File: src/rtl/fifo_umbrales_pkg.sv
`default_nettype none
// ============================================================================
// Module   : fifo_umbrales_pkg
// Purpose  : Shared widths and the occupancy-update encoding for fifo_umbrales.
// Revision : 1.0 - initial release
// ============================================================================
package fifo_umbrales_pkg;

    localparam int c_data_width_def    = 6;
    localparam int c_address_width_def = 2;

    // Occupancy update chosen per cycle from the accepted transfers.
    typedef enum logic [1:0] {
        CNT_HOLD = 2'd0,
        CNT_INC  = 2'd1,
        CNT_DEC  = 2'd2
    } cnt_op_e;

    function automatic cnt_op_e count_op(input logic wr_acc, input logic rd_acc);
        cnt_op_e op;
        op = CNT_HOLD;
        if (wr_acc && !rd_acc) begin
            op = CNT_INC;
        end else if (rd_acc && !wr_acc) begin
            op = CNT_DEC;
        end
        return op;
    endfunction

endpackage
`default_nettype wire

File: src/rtl/fifo_umbrales_memoria_fifo.sv
`default_nettype none
// ============================================================================
// Module   : memoria_fifo
// Purpose  : DEPTH x DATA_WIDTH register array, one sync write, one registered read.
// Revision : 1.0 - initial release
// ============================================================================
module memoria_fifo
    import fifo_umbrales_pkg::*;
#(
    parameter int DATA_WIDTH    = c_data_width_def,
    parameter int ADDRESS_WIDTH = c_address_width_def
) (
    input  logic                     clk,
    input  logic                     reset,
    input  logic                     wr_en,
    input  logic [ADDRESS_WIDTH-1:0] wr_addr,
    input  logic [DATA_WIDTH-1:0]    wr_data,
    input  logic                     rd_en,
    input  logic [ADDRESS_WIDTH-1:0] rd_addr,
    output logic [DATA_WIDTH-1:0]    rd_data
);

    localparam int c_depth = 2 ** ADDRESS_WIDTH;

    logic [DATA_WIDTH-1:0] mem_q [c_depth];
    logic [DATA_WIDTH-1:0] mem_d [c_depth];
    logic [DATA_WIDTH-1:0] rd_data_q;
    logic [DATA_WIDTH-1:0] rd_data_d;

    always_comb begin
        mem_d = mem_q;
        if (wr_en) begin
            mem_d[wr_addr] = wr_data;
        end
    end

    // Read sees the pre-edge contents, so a same-address write never bypasses.
    always_comb begin
        rd_data_d = rd_data_q;
        if (rd_en) begin
            rd_data_d = mem_q[rd_addr];
        end
    end

    // Storage is intentionally left out of reset.
    always_ff @(posedge clk) begin
        mem_q <= mem_d;
    end

    always_ff @(posedge clk) begin
        if (reset) begin
            rd_data_q <= '0;
        end else begin
            rd_data_q <= rd_data_d;
        end
    end

    assign rd_data = rd_data_q;

endmodule
`default_nettype wire

File: src/rtl/fifo_umbrales.sv
`default_nettype none
// ============================================================================
// Module   : fifo_umbrales
// Purpose  : Synchronous FIFO with occupancy count, runtime thresholds and
//            sticky overflow/underflow flags.
// Revision : 1.0 - initial release
// ============================================================================
module fifo_umbrales
    import fifo_umbrales_pkg::*;
#(
    parameter int DATA_WIDTH    = c_data_width_def,
    parameter int ADDRESS_WIDTH = c_address_width_def
) (
    input  logic                     clk,
    input  logic                     reset,
    input  logic                     wr_enable,
    input  logic                     rd_enable,
    input  logic [DATA_WIDTH-1:0]    data_in,
    input  logic [ADDRESS_WIDTH:0]   umbral_almost_full,
    input  logic [ADDRESS_WIDTH:0]   umbral_almost_empty,
    input  logic                     error_clear,
    output logic [DATA_WIDTH-1:0]    data_out,
    output logic                     valid_out,
    output logic                     full_fifo,
    output logic                     empty_fifo,
    output logic                     almost_full,
    output logic                     almost_empty,
    output logic                     overflow,
    output logic                     underflow,
    output logic                     error,
    output logic [ADDRESS_WIDTH:0]   count
);

    localparam int                 c_cnt_w = ADDRESS_WIDTH + 1;
    localparam logic [c_cnt_w-1:0] c_depth = c_cnt_w'(2 ** ADDRESS_WIDTH);

    logic [ADDRESS_WIDTH-1:0] wr_ptr_q, wr_ptr_d;
    logic [ADDRESS_WIDTH-1:0] rd_ptr_q, rd_ptr_d;
    logic [c_cnt_w-1:0]       count_q, count_d;
    logic                     valid_out_q, valid_out_d;
    logic                     overflow_q, overflow_d;
    logic                     underflow_q, underflow_d;

    logic    wr_accept;
    logic    rd_accept;
    logic    wr_reject;
    logic    rd_reject;
    cnt_op_e cnt_op;

    // Full/empty come from the count; pointers alone cannot tell them apart.
    assign full_fifo  = (count_q == c_depth);
    assign empty_fifo = (count_q == '0);

    // When full, a concurrent read frees the slot the write lands in.
    assign rd_accept = rd_enable && !empty_fifo;
    assign wr_accept = wr_enable && (!full_fifo || rd_accept);
    assign wr_reject = wr_enable && !wr_accept;
    assign rd_reject = rd_enable && empty_fifo;
    assign cnt_op    = count_op(wr_accept, rd_accept);

    always_comb begin
        wr_ptr_d    = wr_ptr_q;
        rd_ptr_d    = rd_ptr_q;
        count_d     = count_q;
        valid_out_d = rd_accept;
        overflow_d  = overflow_q;
        underflow_d = underflow_q;

        if (wr_accept) begin
            wr_ptr_d = wr_ptr_q + 1'b1;
        end
        if (rd_accept) begin
            rd_ptr_d = rd_ptr_q + 1'b1;
        end

        case (cnt_op)
            CNT_INC: count_d = count_q + 1'b1;
            CNT_DEC: count_d = count_q - 1'b1;
            default: count_d = count_q;
        endcase

        // A new error event in the clearing cycle keeps its bit set.
        if (error_clear) begin
            overflow_d  = 1'b0;
            underflow_d = 1'b0;
        end
        if (wr_reject) begin
            overflow_d = 1'b1;
        end
        if (rd_reject) begin
            underflow_d = 1'b1;
        end
    end

    always_ff @(posedge clk) begin
        if (reset) begin
            wr_ptr_q    <= '0;
            rd_ptr_q    <= '0;
            count_q     <= '0;
            valid_out_q <= 1'b0;
            overflow_q  <= 1'b0;
            underflow_q <= 1'b0;
        end else begin
            wr_ptr_q    <= wr_ptr_d;
            rd_ptr_q    <= rd_ptr_d;
            count_q     <= count_d;
            valid_out_q <= valid_out_d;
            overflow_q  <= overflow_d;
            underflow_q <= underflow_d;
        end
    end

    memoria_fifo #(
        .DATA_WIDTH    (DATA_WIDTH),
        .ADDRESS_WIDTH (ADDRESS_WIDTH)
    ) u_memoria_fifo (
        .clk     (clk),
        .reset   (reset),
        .wr_en   (wr_accept),
        .wr_addr (wr_ptr_q),
        .wr_data (data_in),
        .rd_en   (rd_accept),
        .rd_addr (rd_ptr_q),
        .rd_data (data_out)
    );

    // Thresholds above DEPTH are used as-is, without clamping.
    assign almost_full  = (count_q >= umbral_almost_full);
    assign almost_empty = (count_q <= umbral_almost_empty);
    assign valid_out    = valid_out_q;
    assign overflow     = overflow_q;
    assign underflow    = underflow_q;
    assign error        = overflow_q | underflow_q;
    assign count        = count_q;

endmodule
`default_nettype wire
File: config.mk
export PLATFORM = asap7
export DESIGN_NAME = fifo_umbrales
export DESIGN_NICKNAME = d
export VERILOG_FILES = /design/src/rtl/fifo_umbrales_pkg.sv /design/src/rtl/fifo_umbrales_memoria_fifo.sv /design/src/rtl/fifo_umbrales.sv
export SDC_FILE = /design/constraint.sdc
export NUM_CORES = 1
export LEC_CHECK = 0
export ABC_AREA = 0
export BUFFER_PORTS_ARGS = -buffer_cell BUFx2_ASAP7_75t_R
export CAP_MARGIN = 15
export CELL_PAD_IN_SITES_DETAIL_PLACEMENT = 2
export CELL_PAD_IN_SITES_GLOBAL_PLACEMENT = 2
export CORE_MARGIN = 0.5
export CORE_UTILIZATION = 36
export CORNER = BC
export DETAILED_ROUTE_END_ITERATION = 10
export PLACE_DENSITY_LB_ADDON = 0.1
export SETUP_SLACK_MARGIN = 15.0
export SYNTH_ARGS = -nofsm -noshare
export SYNTH_HDL_FRONTEND = slang
export SYNTH_SLANG_ARGS = --single-unit
File: constraint.sdc
# times in ps, capacitances in fF
create_clock -name clk -period 174 [get_ports clk]
set_input_delay 26.1 -clock clk [delete_from_list [all_inputs] [get_ports clk]]
set_output_delay 26.1 -clock clk [all_outputs]
set_load 5 [all_outputs]
==> results summary, run 1 <==
The flow ran to the end, but the final reports show violations. The checks that failed: negative setup slack. Across all setup checks in the final design, the least slack found is -19.39 ps.

STA classifies the critical path endpoint as a primary output. The largest voltage drop on the vdd net is 4188 uV. The mapped netlist covers 29.51 um^2. The die span in y is 10.05 um. Ranked by instance count, the synthesized netlist is headed by 40 x DFFHQNx1_ASAP7_75t_R, 37 x INVx1_ASAP7_75t_R, 30 x NAND2x1_ASAP7_75t_R.

Of the total synthesized cell area, the portion taken by full adders, half adders and majority gates is 1.334%. The share of the clock period used by the worst path after layout came out at 111.1%. The routed length per instance came out at 1.787 um. The final antenna-violating net count is 0.

The maximum clock insertion buffer count is 2. The count of TritonRoute iterations in the first routing pass is 4. Of the total power, the clock network draws 19.6%. The largest fanout on the critical path came out at 3.

The number of global-route vias before repair is 2070. The post-synthesis simple-gate area fraction came out at roughly 28%. The worst setup path is launched from a register. The number of setup violations in the final report is 30. The relative contribution of sequential cells to total power came out at 51.1%.

The antenna diode count is 0. In the final layout, the share of cells above drive strength 1 is ~45%. The number of hold-slack violations in the final timing report came out at 0.

The worst slew margin relative to its limit is 79.85%. The via-per-instance ratio is 6.042. The final clock skew is between 2 and 3 ps. By area, the combinational part of the netlist is dominated by simple AND/OR/NAND/NOR gates. The worst hold slack came out at ~2.8 ps.

In this run, synthesis produced a sequential element count of 40. The most used flip-flop cell after synthesis is DFFHQNx1_ASAP7_75t_R. The final wirelength came out at ~640 um. The synthesis warning total came out at 1. The average cell area after synthesis is 0.1235 um^2. In this run switching power makes up 29.66% of total power. The clock slew seen by the registers of the worst setup and hold paths is 28 ps. Global routing used approximately 8.0% of the available tracks across all layers. The top achievable clock speed is 5171 MHz. For the worst setup path, the data required time is ~150 ps.

The post-synthesis to final-layout area growth came out at 23.27%. The total power after layout is 0.0009583 W. The slew at the pin with the worst max-slew slack is 64.47 ps. Along the worst hold path, the cell count comes to 2. The global placement routability congestion is about 0.54. In this run the number of H-tree levels came out at 2. The most numerous cell type found on the critical path is MAJx2_ASAP7_75t_R. The xor/xnor cell area share of the yosys netlist is 1.630%. The first-pass GRT wire length came out at 992 um. Traced cell by cell, the critical path runs through BUFx3 > OR2x2 > MAJx2 > MAJx2 > BUFx6f.

In the post-synthesis netlist, the biggest area contributors are DFFHQNx1_ASAP7_75t_R 40%, NAND2x1_ASAP7_75t_R 8.9%, OA211x2_ASAP7_75t_R 6.3%. TritonCTS built the clock tree. The number of nets produced by synthesis is 256. The M3 wirelength from detailed routing is 285 um. For this run, the post-layout net count is 307. The vias after detailed routing came out at 2157. For this design the static power due to leakage is 24.67 nW. The detailed-routing wirelength on M2 came out at about 290 um. The tool flagged a number of max-cap violations equal to 0.

The ratio of total power to cell area came out at 26340 mW/mm^2. The number of placement rows came out at 33. The number of slew-limit violations in the final report came out at 0. Subtracting the final worst setup slack from the clock period gives 193.4 ps. The tree is rooted in a BUFx2_ASAP7_75t_R. The number of clock sinks seen by CTS came out at 40. The overall overflow remaining after global route is 0. The worst hold path belongs to the class in2reg. The number of filler cells placed in the layout is 518. The post-synthesis sequential area ratio is around two fifths. The critical path in this run is classified as reg2out. The iteration-0 DRC count of the detailed router is 41. The total CTS buffers came out at 5.

Setup repair after global routing could not meet its margin everywhere. The cell depth of the worst flop-to-flop path came out at 8. The slowest stage of the critical path belongs to the cell DFFHQNx1_ASAP7_75t_R. The largest net degree at the start of global routing is 26. The initial cell density of the core is 36.95%. In this run the horizontal extent of the chip is 10.05 um. The core area came out at roughly 80 um^2.

The netlist uses 31 different library cells. The half-perimeter wire length after placement is 456.1 um. The I/O pin total came out at 34. The arrival time of the worst setup path is 167 ps. The fraction of power consumed by combinational cells is 29.3%.

The cell count after synthesis came out at 239. The reported net switching power came out at roughly 0.00028 W. In the detailed route, the total length drawn on M4 is 43 um. In this design, the stage delay of the slowest critical-path cell is between 40 and 50 ps.

The DRC violation count after routing came out at 0. The design internal power came out at 0.0006741 W. The compound-gate portion of the synthesized area came out at 18.87%. The count of port buffers added during placement is 33. The die covers 101.1 um^2. The share of Yosys cell area claimed by the top area cell type came out at around two fifths. The clock latency at the later pin of the worst-skew pair came out at 40 ps. The sum of negative setup slack is -324.0 ps. The share of synthesized registers carrying an async set or reset is 0%. Summed over all instances, the cell type with the most area after synthesis is DFFHQNx1_ASAP7_75t_R.

Yosys instantiated no cell more often than DFFHQNx1_ASAP7_75t_R.
==> cell families after synthesis <==
kind of cell	count (synthesis)
buf+inv	52
xor+xnor	3
compound gates	52
flops	40
fa+ha+maj	3
simple gates	89
==> power groups by stage <==
stage          combinational [W]  clock [W]  sequential (W)
3_5_place_dp            0.000254          0        0.000504
5_1_grt                 0.000294   0.000202        0.000494
2_1_floorplan           0.000216          0        0.000500
6_report                0.000281   0.000188        0.000489
4_1_cts                 0.000270   0.000192        0.000490
3_3_place_gp            0.000252          0        0.000503
==> worst max-delay path, delay by kind of cell (launching register included) <==
family / cells / cell delay [ps]
buf+inv: 2 / 31
fa+ha+maj: 2 / 38
flops: 1 / 42
simple gates: 1 / 17
==> through the flow <==
step	area [um^2]	cells	util (%)	setup WS (ps)
global placement	33.37	334	41.79	9.194
floorplan	29.61	239	-	12.34
CTS	35.36	351	44.27	-19.70
global route	36.38	357	45.55	-26.68
detailed placement	33.37	334	41.79	7.585
finish	36.38	357	45.55	-19.39
==> routing by layer <==
metal / vias up / GRT usage, % / share of wire [%]
M1: 891 / - / -
M2: 1149 / 20.13 / 45
M3: 91 / 14.25 / 45
M4: 26 / 2.128 / 6.7
M5: 0 / 2.463 / 3.0
M6: 0 / 0 / 0
M7: - / 0 / 0
==> path summary, 6_finish.rpt <==
kind                      startpoint                  endpoint  slack, ps
max                         count[0]              almost_empty        -19
min                       data_in[1]  u_memoria_fifo.mem_q[19]          3
max reg2reg                 count[0]  u_memoria_fifo.mem_q[10]        -16
min reg2reg  u_memoria_fifo.mem_q[7]   u_memoria_fifo.mem_q[7]         46
==> flip-flops by register name (all words and copies together) (netlist names) <==
signal / cells
overflow: 1
wr_ptr_q: 2
count: 3
valid_out: 1
underflow: 1
u_memoria_fifo.mem_q: 24
rd_ptr_q: 2
u_memoria_fifo.rd_data: 6
==> area by class of cell <==
type	count	area (um^2)	area share, %
Timing Repair Buffer	56	5.103	14.03
Multi-Input combinational cell	149	15.22	41.84
Sequential cell	40	11.68	32.10
Clock inverter	1	0.07290	0.2004
Clock buffer	7	0.5978	1.643
Tap cell	66	1.925	5.291
Inverter	38	1.779	4.890
==> layout by cell type (no fill, tap or decap), drive strengths merged, types with 6 or more instances in the layout <==
| cell | instances |
|---|---|
| BUF | 63 |
| DFFHQN | 40 |
| INV | 39 |
| NAND2 | 32 |
| AND3 | 22 |
| OR3 | 19 |
| OA211 | 17 |
| AO21 | 17 |
| OA21 | 14 |
| AND2 | 6 |
==> repair_timing <==
action,CTS,global route
hold buffers,1,1
pin swaps,19,3
gates cloned,1,1
hold endpoints to repair,2,1
setup buffers,7,4
resized for setup,20,15
endpoints found under the setup margin,20,41
Note: power is estimated with default switching activity, not from simulation.
==> run 2: changes to the inputs <==
- CORE_UTILIZATION: 36 -> 33
- MAX_ROUTING_LAYER: default -> M5
- clock period: 174 -> 160 ps (I/O delays scaled with it)
==> run 2 against run 1 <==
Compared with the run above: worst hold slack worse by 2.3 ps; non-clock buffer count is 12 higher; first-iteration DRC count decreased by 20%; the flow still finishes with violations (negative setup slack).
==> results summary, run 2 (synthesis results as in run 1) <==
The clock latency at the later pin of the worst-skew pair is 41 ps (was 40 ps). The clock root buffer was BUFx2_ASAP7_75t_R (unchanged). The number of filler cells placed in the layout is 568 (was 518). The core area came to 86.26 um^2 (was 79.87 um^2).

The fraction of layout instances using a drive strength above 1 came out at 50.50% (was 45.02%). The slowest library cell on the worst path is DFFHQNx1_ASAP7_75t_R (unchanged). The final antenna-violating net count came out at 0 (unchanged).

The global placement routability congestion came out at 0.5283 (was 0.5378). The leakage power of the design came to 27.86 nW (was 24.67 nW). The routed length per instance came to 1.795 um (was 1.787 um). The number of clock sinks seen by CTS is 40 (unchanged). The iteration-0 DRC count of the detailed router came to 33 (was 41). The top achievable clock speed is 5224 MHz.

The minimum setup slack in the final design is -31.41 ps (was -19.39 ps). The sort of element at the end of the critical path is a primary output (unchanged). Violations in the final reports: negative setup slack (unchanged). The wire length on M4 is 23 um (was 43 um). The number of setup violations in the final report is 43 (was 30). The number of placement rows was 34 (was 33). The CTS tree is done (unchanged). The number of global-route vias before repair came to 2172 (was 2070). The worst hold slack is 0.4711 ps (was 2.773 ps). The vias after detailed routing is 2184 (was 2157). The final critical path time including I/O delays and setup came out at 191.4 ps.

Top library cells by usage in the layout, fill and taps aside: 39 x DFFHQNx1_ASAP7_75t_R, 33 x INVx1_ASAP7_75t_R, 32 x BUFx2_ASAP7_75t_R (was 39 x DFFHQNx1_ASAP7_75t_R, 33 x INVx1_ASAP7_75t_R, 33 x BUFx2_ASAP7_75t_R). The delay contributed by the slowest stage of the critical path is 41 ps (was 42 ps). The die span in y came out at 10.46 um (was 10.05 um).

Cell Chain, Critical Path: BUFx3 > BUFx3 > BUFx6f > AND2x4 > AND2x4 > BUFx6f (was BUFx3 > OR2x2 > MAJx2 > MAJx2 > BUFx6f). Setup repair after global routing missed its margin: true (unchanged). The highest layer used for signal routing is M5 (unchanged).

The post-synthesis to final-layout area growth is 31.52% (was 23.27%). The register containing the most flip-flops in the final layout is u_memoria_fifo.mem_q (unchanged). The initial cell density of the core is 34.21% (was 36.95%). The floorplan die width came out at 10.46 um (was 10.05 um). The number of hold-slack violations in the final timing report is 0 (unchanged). The I/O pin total came out at 34 (unchanged). The final cell count without fillers came to 371 (was 357). The reported net switching power is 0.0003260 W (was 0.0002842 W). The antenna diode count came out at 0 (unchanged).

The count of TritonRoute iterations in the first routing pass came to 2 (was 4). The largest net degree at the start of global routing came to 26 (unchanged). The net switching fraction of the power came out at 28.75% (was 29.66%). The final clock skew was 3.406 ps (was 2.946 ps).

The largest fanout on the critical path came out at 3 (unchanged). The flip-flop count of the largest register, all copies and words added is 24 (unchanged). The detailed-routing wirelength on M2 came out at 321 um (was 288 um). The slew at the pin with the worst max-slew slack is 64.74 ps (was 64.47 ps).

The number of slew-limit violations in the final report came out at 0 (unchanged). Outcome: finished, violations left (unchanged). The ratio of total power to cell area came to 29220 mW/mm^2 (was 26340 mW/mm^2). The number of max-cap violations is 0 (unchanged). The cell total after placement came out at 339 (was 334). After layout, the worst path uses 119.6% of the clock period. The clock slew seen by the registers of the worst setup and hold paths is 30 ps (was 28 ps). The total global-route track usage was 9.839% (was 7.957%). The full die area came out at 109.3 um^2 (was 101.1 um^2).

The first-pass GRT wire length is 1.047 mm (was 992 um). The final wirelength was 666 um (was 638 um). The sum of negative setup slack came out at -848.4 ps (was -324.0 ps).

The M3 wirelength from detailed routing came out at 305 um (was 285 um). The class of the worst hold path is in2reg (unchanged). The total CTS buffers came out at 5 (unchanged). The required time of the critical path is 136 ps (was 148 ps). The via-per-instance ratio is 5.887 (was 6.042).

The clock share of power was 23.7% (was 19.6%). The cell depth of the worst flop-to-flop path came to 9 (was 8). The relative contribution of sequential cells to total power came out at 47.2% (was 51.1%).

The worst slew margin relative to its limit is 79.77% (was 79.85%). The final net count is 319 (was 307). The type of the worst setup path is reg2out (unchanged). The design internal power came to 0.0008079 W (was 0.0006741 W).

The type of element launching the critical path is a register (unchanged). The fraction of power consumed by combinational cells came to 29.1% (was 29.3%). The overall overflow remaining after global route was 0 (unchanged). The commonest non-fill, non-tap cell in the layout is DFFHQNx1_ASAP7_75t_R (unchanged). The count of port buffers added during placement came out at 33 (unchanged). The DRC violation count after routing came out at 0 (unchanged). The hold-critical path depth is 2 (unchanged). The total number of H-tree levels is 2 (unchanged). The half-perimeter wire length after placement is 456.8 um (was 456.1 um).

The maximum clock insertion buffer count is 2 (unchanged). The arrival time of the worst setup path is 167 ps (about the same). The largest voltage drop on the vdd net is 5604 uV (was 4188 uV).
==> run 2: changes by cell type in the layout (fill, tap and decap cells not counted) <==
cell	previous run	this run
NAND2x1_ASAP7_75t_R	29	19
NAND2x2_ASAP7_75t_R	3	13
BUFx6f_ASAP7_75t_R	9	17
BUFx3_ASAP7_75t_R	16	22
BUFx4f_ASAP7_75t_R	5	2
BUFx12_ASAP7_75t_R	0	2
INVx2_ASAP7_75t_R	4	2
BUFx2_ASAP7_75t_R	33	32
INVx3_ASAP7_75t_R	1	2
INVx5_ASAP7_75t_R	1	2
==> run 2: path summary, 6_finish.rpt <==
check | startpoint | slack (ps) | end
max reg2reg | count[0] | -30 | u_memoria_fifo.mem_q[3]
min | data_in[2] | 0.5 | u_memoria_fifo.mem_q[20]
max | count[0] | -31 | full_fifo
min reg2reg | u_memoria_fifo.mem_q[6] | 44 | u_memoria_fifo.mem_q[6]
==> run 2: final cells by class <==
class	instances	area (um^2)	area share (%)
clock buffer	7	0.8311	2.141
clock inverter	1	0.1021	0.2630
inverter	38	1.808	4.658
multi-input combinational	149	15.80	40.72
sequential	40	11.68	30.09
tap	68	1.983	5.109
timing repair buffer	68	6.605	17.02
==> run 2: what timing repair did <==
action,CTS,global route
pin swaps,21,7
resized for setup,38,16
setup endpoints to repair,43,52
hold buffers,2,1
hold endpoints to repair,3,1
setup buffers,13,5
cloned,2,1
==> run 2: power groups by stage <==
stage / Sequential (W) / Combinational (W) / Clock, W
floorplan: 0.000545 / 0.000241 / 0
global placement: 0.000548 / 0.000282 / 0
detailed placement: 0.000549 / 0.000283 / 0
CTS: 0.000534 / 0.000316 / 0.000273
global route: 0.000539 / 0.000346 / 0.000282
finish: 0.000535 / 0.000330 / 0.000269
==> run 2: layer usage <==
metal | up-vias | global-route usage, %
M6 | 0 | -
M3 | 66 | 14.14
M4 | 23 | 1.840
M1 | 915 | -
M2 | 1180 | 19.11
M7 | - | -
M5 | 0 | 2.022
==> run 2: critical path: cells and delay by family (launching register included) <==
| family | cells | cell delay (ps) |
|---|---|---|
| buffers and inverters | 4 | 55 |
| DFF | 1 | 41 |
| and+or+nand+nor | 2 | 30 |
==> run 2: through the flow <==
stage	instance area [um^2]	worst slack [ps]	power, W	utilization [%]
after floorplan	30.12	-1.435	0.0007860	-
after global placement	34.09	-2.726	0.0008300	39.52
after detailed placement	34.09	-4.808	0.0008318	39.52
after CTS	37.63	-31.80	0.001122	43.63
after global routing	38.81	-37.39	0.001167	45.00
final	38.81	-31.41	0.001134	45.00
==> run 3: changes to the inputs <==
- PLACE_DENSITY_LB_ADDON: 0.1 -> 0.15
==> run 3 against run 2 <==
Compared with the run above: the flow still finishes with violations (negative setup slack); fmax shrank 1.9%; die area unchanged; via count barely moved.
==> results summary, run 3 (synthesis results as in run 1) <==
The floorplan die width is 10.46 um (unchanged). The initial cell density of the core is 34.21% (unchanged). The top achievable clock speed is 5126 MHz (was 5224 MHz). The number of setup violations in the final report came out at 35 (was 43). The antenna diode count is 0 (unchanged). Violations in the final reports: negative setup slack (unchanged). Top library cells by usage in the layout, fill and taps aside: 39 x DFFHQNx1_ASAP7_75t_R, 33 x INVx1_ASAP7_75t_R, 31 x BUFx2_ASAP7_75t_R (was 39 x DFFHQNx1_ASAP7_75t_R, 33 x INVx1_ASAP7_75t_R, 32 x BUFx2_ASAP7_75t_R). The CTS tree is done (unchanged). The total global-route track usage is 10.17% (was 9.839%). The first-pass GRT wire length is 1.075 mm (was 1.047 mm). The largest fanout on the critical path came out at 4 (was 3).

The number of hold-slack violations in the final timing report came out at 0 (unchanged). The overall overflow remaining after global route is 0 (unchanged). The number of global-route vias before repair is 2192 (was 2172). The type of the worst setup path is reg2out (unchanged).

The share of the clock period used by the worst path after layout came out at 121.9% (was 119.6%). The final net count is 315 (was 319). The final cell count without fillers came to 366 (was 371). The leakage power of the design came out at 27.29 nW (was 27.86 nW).

The largest voltage drop on the vdd net is 5453 uV (was 5604 uV). The cell total after placement is 341 (was 339). The via-per-instance ratio came out at 5.973 (was 5.887).

The count of TritonRoute iterations in the first routing pass is 2 (unchanged). The type of element launching the critical path is a register (unchanged). The post-layout instance area came out at 38.26 um^2 (was 38.81 um^2).

The commonest non-fill, non-tap cell in the layout is DFFHQNx1_ASAP7_75t_R (unchanged). The cell depth of the worst flop-to-flop path is 7 (was 9). The area of the multi-input gates came out at 15.92 um^2 (was 15.80 um^2).

The number of slew-limit violations in the final report came out at 0 (unchanged). The die span in y is 10.46 um (unchanged). The reg-to-reg startpoint was count[1] (was count[0]). The worst hold slack is 2.031 ps (was 0.4711 ps). The clock root buffer is BUFx2_ASAP7_75t_R (unchanged). The routed length per instance is 1.836 um (was 1.795 um). The total number of H-tree levels came out at 2 (unchanged). The half-perimeter wire length after placement came out at 466.8 um (was 456.8 um). The full die area came to 109.3 um^2 (unchanged). The register area is 11.68 um^2 (unchanged).

The hold-critical path depth came to 2 (unchanged). The final critical path time including I/O delays and setup is 195.1 ps (was 191.4 ps). The area after detailed placement is 34.26 um^2 (was 34.09 um^2). Setup repair after global routing missed its margin: true (unchanged). Outcome: finished, violations left (unchanged). The post-synthesis to final-layout area growth came out at 29.64% (was 31.52%).

The required time of the critical path was 136 ps (about the same). The iteration-0 DRC count of the detailed router is 36 (was 33). The reg2reg setup slack came out at -16 ps (was -30 ps). The I/O pin total is 34 (unchanged).

The number of max-cap violations came out at 0 (unchanged). The vias after detailed routing came to 2186 (was 2184). The ratio of total power to cell area came out at 28000 mW/mm^2 (was 29220 mW/mm^2). The clock slew seen by the registers of the worst setup and hold paths is 27 ps (was 30 ps). The reg-to-reg endpoint is u_memoria_fifo.rd_data[5] (was u_memoria_fifo.mem_q[3]).

The worst hold path endpoint is u_memoria_fifo.mem_q[23] (was u_memoria_fifo.mem_q[20]). The total CTS buffers is 5 (unchanged). The register containing the most flip-flops in the final layout is u_memoria_fifo.mem_q (unchanged). The number of clock sinks seen by CTS was 40 (unchanged). The worst slew margin relative to its limit is 80.68% (was 79.77%). The flip-flop count of the largest register, all copies and words added came out at 24 (unchanged). The number of filler cells placed in the layout is 562 (was 568). The sum of negative setup slack is -349.9 ps (was -848.4 ps).

The largest net degree at the start of global routing is 26 (unchanged). The class of the worst hold path is in2reg (unchanged). The final antenna-violating net count was 0 (unchanged). The fraction of layout instances using a drive strength above 1 came out at 51.01% (was 50.50%).

The global placement routability congestion is 0.5186 (was 0.5283). The clock latency at the later pin of the worst-skew pair came out at 39 ps (was 41 ps). The post-route core utilization is 44.35% (was 45.00%). The number of placement rows was 34 (unchanged). The final wirelength came out at 672 um (was 666 um). The minimum setup slack in the final design is -35.10 ps (was -31.41 ps). The count of port buffers added during placement is 33 (unchanged). The sort of element at the end of the critical path is a primary output (unchanged). The final clock skew came to 3.484 ps (was 3.406 ps).

The origin of the worst min-delay path was data_in[5] (was data_in[2]). The arrival time of the worst setup path came to 171 ps (was 167 ps). The core area is 86.26 um^2 (unchanged). The DRC violation count after routing is 0 (unchanged). The maximum clock insertion buffer count is 2 (unchanged). The slew at the pin with the worst max-slew slack came out at 61.81 ps (was 64.74 ps).
[run 3: cell types whose count changed in the layout (fill, tap and decap cells not counted), moves of 2 or more]
cell                 previous run  this run
NAND2x1_ASAP7_75t_R            19        16
NAND2x2_ASAP7_75t_R            13        16
AND2x2_ASAP7_75t_R              3         5
AND2x4_ASAP7_75t_R              3         1
BUFx4f_ASAP7_75t_R              2         0
[run 3: timing repair]
action / 4_1_cts / 5_1_grt
hold buffers: 1 / 0
gates cloned: 3 / 0
setup buffers: 7 / 7
resized for setup: 37 / 17
pin swaps: 18 / 11
endpoints found under the hold margin: 2 / 0
endpoints found under the setup margin: 44 / 47
[run 3: layout make-up]
cell class                      instances  share of cell area (%)
Inverter                               38                   4.802
Timing Repair Buffer                   64                   16.12
Tap cell                               68                   5.183
Multi-Input combinational cell        149                   41.62
Clock buffer                            7                   1.753
Sequential cell                        40                   30.53
[run 3: layer usage]
| metal | vias up | GRT usage (%) | wire length (um) |
|---|---|---|---|
| M3 | 65 | 14.71 | 317 |
| M6 | 0 | - | 0 |
| M4 | 26 | 2.172 | 25 |
| M1 | 906 | - | - |
| M2 | 1189 | 19.38 | 313 |
| M5 | 0 | 2.098 | 16 |
| M7 | - | - | 0 |
[run 3: how the worst max path moves through the flow]
stage                        start  cells after the start  slack [ps]                        to
final                     count[1]                      5         -35               almost_full
after global routing      count[1]                      5         -40               almost_full
after CTS                 count[1]                      5         -35               almost_full
after detailed placement  count[1]                      5          -3               almost_full
after global placement    count[1]                      5         0.2               almost_full
after floorplan           count[2]                      6          -1  u_memoria_fifo.mem_q[12]
[run 3: where the power goes]
group | total [W] | switching, W | internal (W)
registers | 0.000537 | 0.0000427 | 0.000495
logic | 0.000320 | 0.000147 | 0.000173
clock network | 0.000214 | 0.000122 | 0.0000925
total | 0.00107 | 0.000312 | 0.000760
[run 3: critical path, cell delays in order (launching register included)]
cell and delay [ps]:
DFFHQNx2_ASAP7_75t_R 50, OA211x2_ASAP7_75t_R 25, AO21x1_ASAP7_75t_R 17, MAJx2_ASAP7_75t_R 21
INVx3_ASAP7_75t_R 6, BUFx6f_ASAP7_75t_R 13
[run 3: stage by stage]
stage	setup WS [ps]	power, W
after detailed placement	-3.268	0.0008336
final	-35.10	0.001071
after CTS	-34.93	0.001058
after floorplan	-1.435	0.0007860
after global placement	0.1586	0.0008303
after global routing	-40.22	0.001105
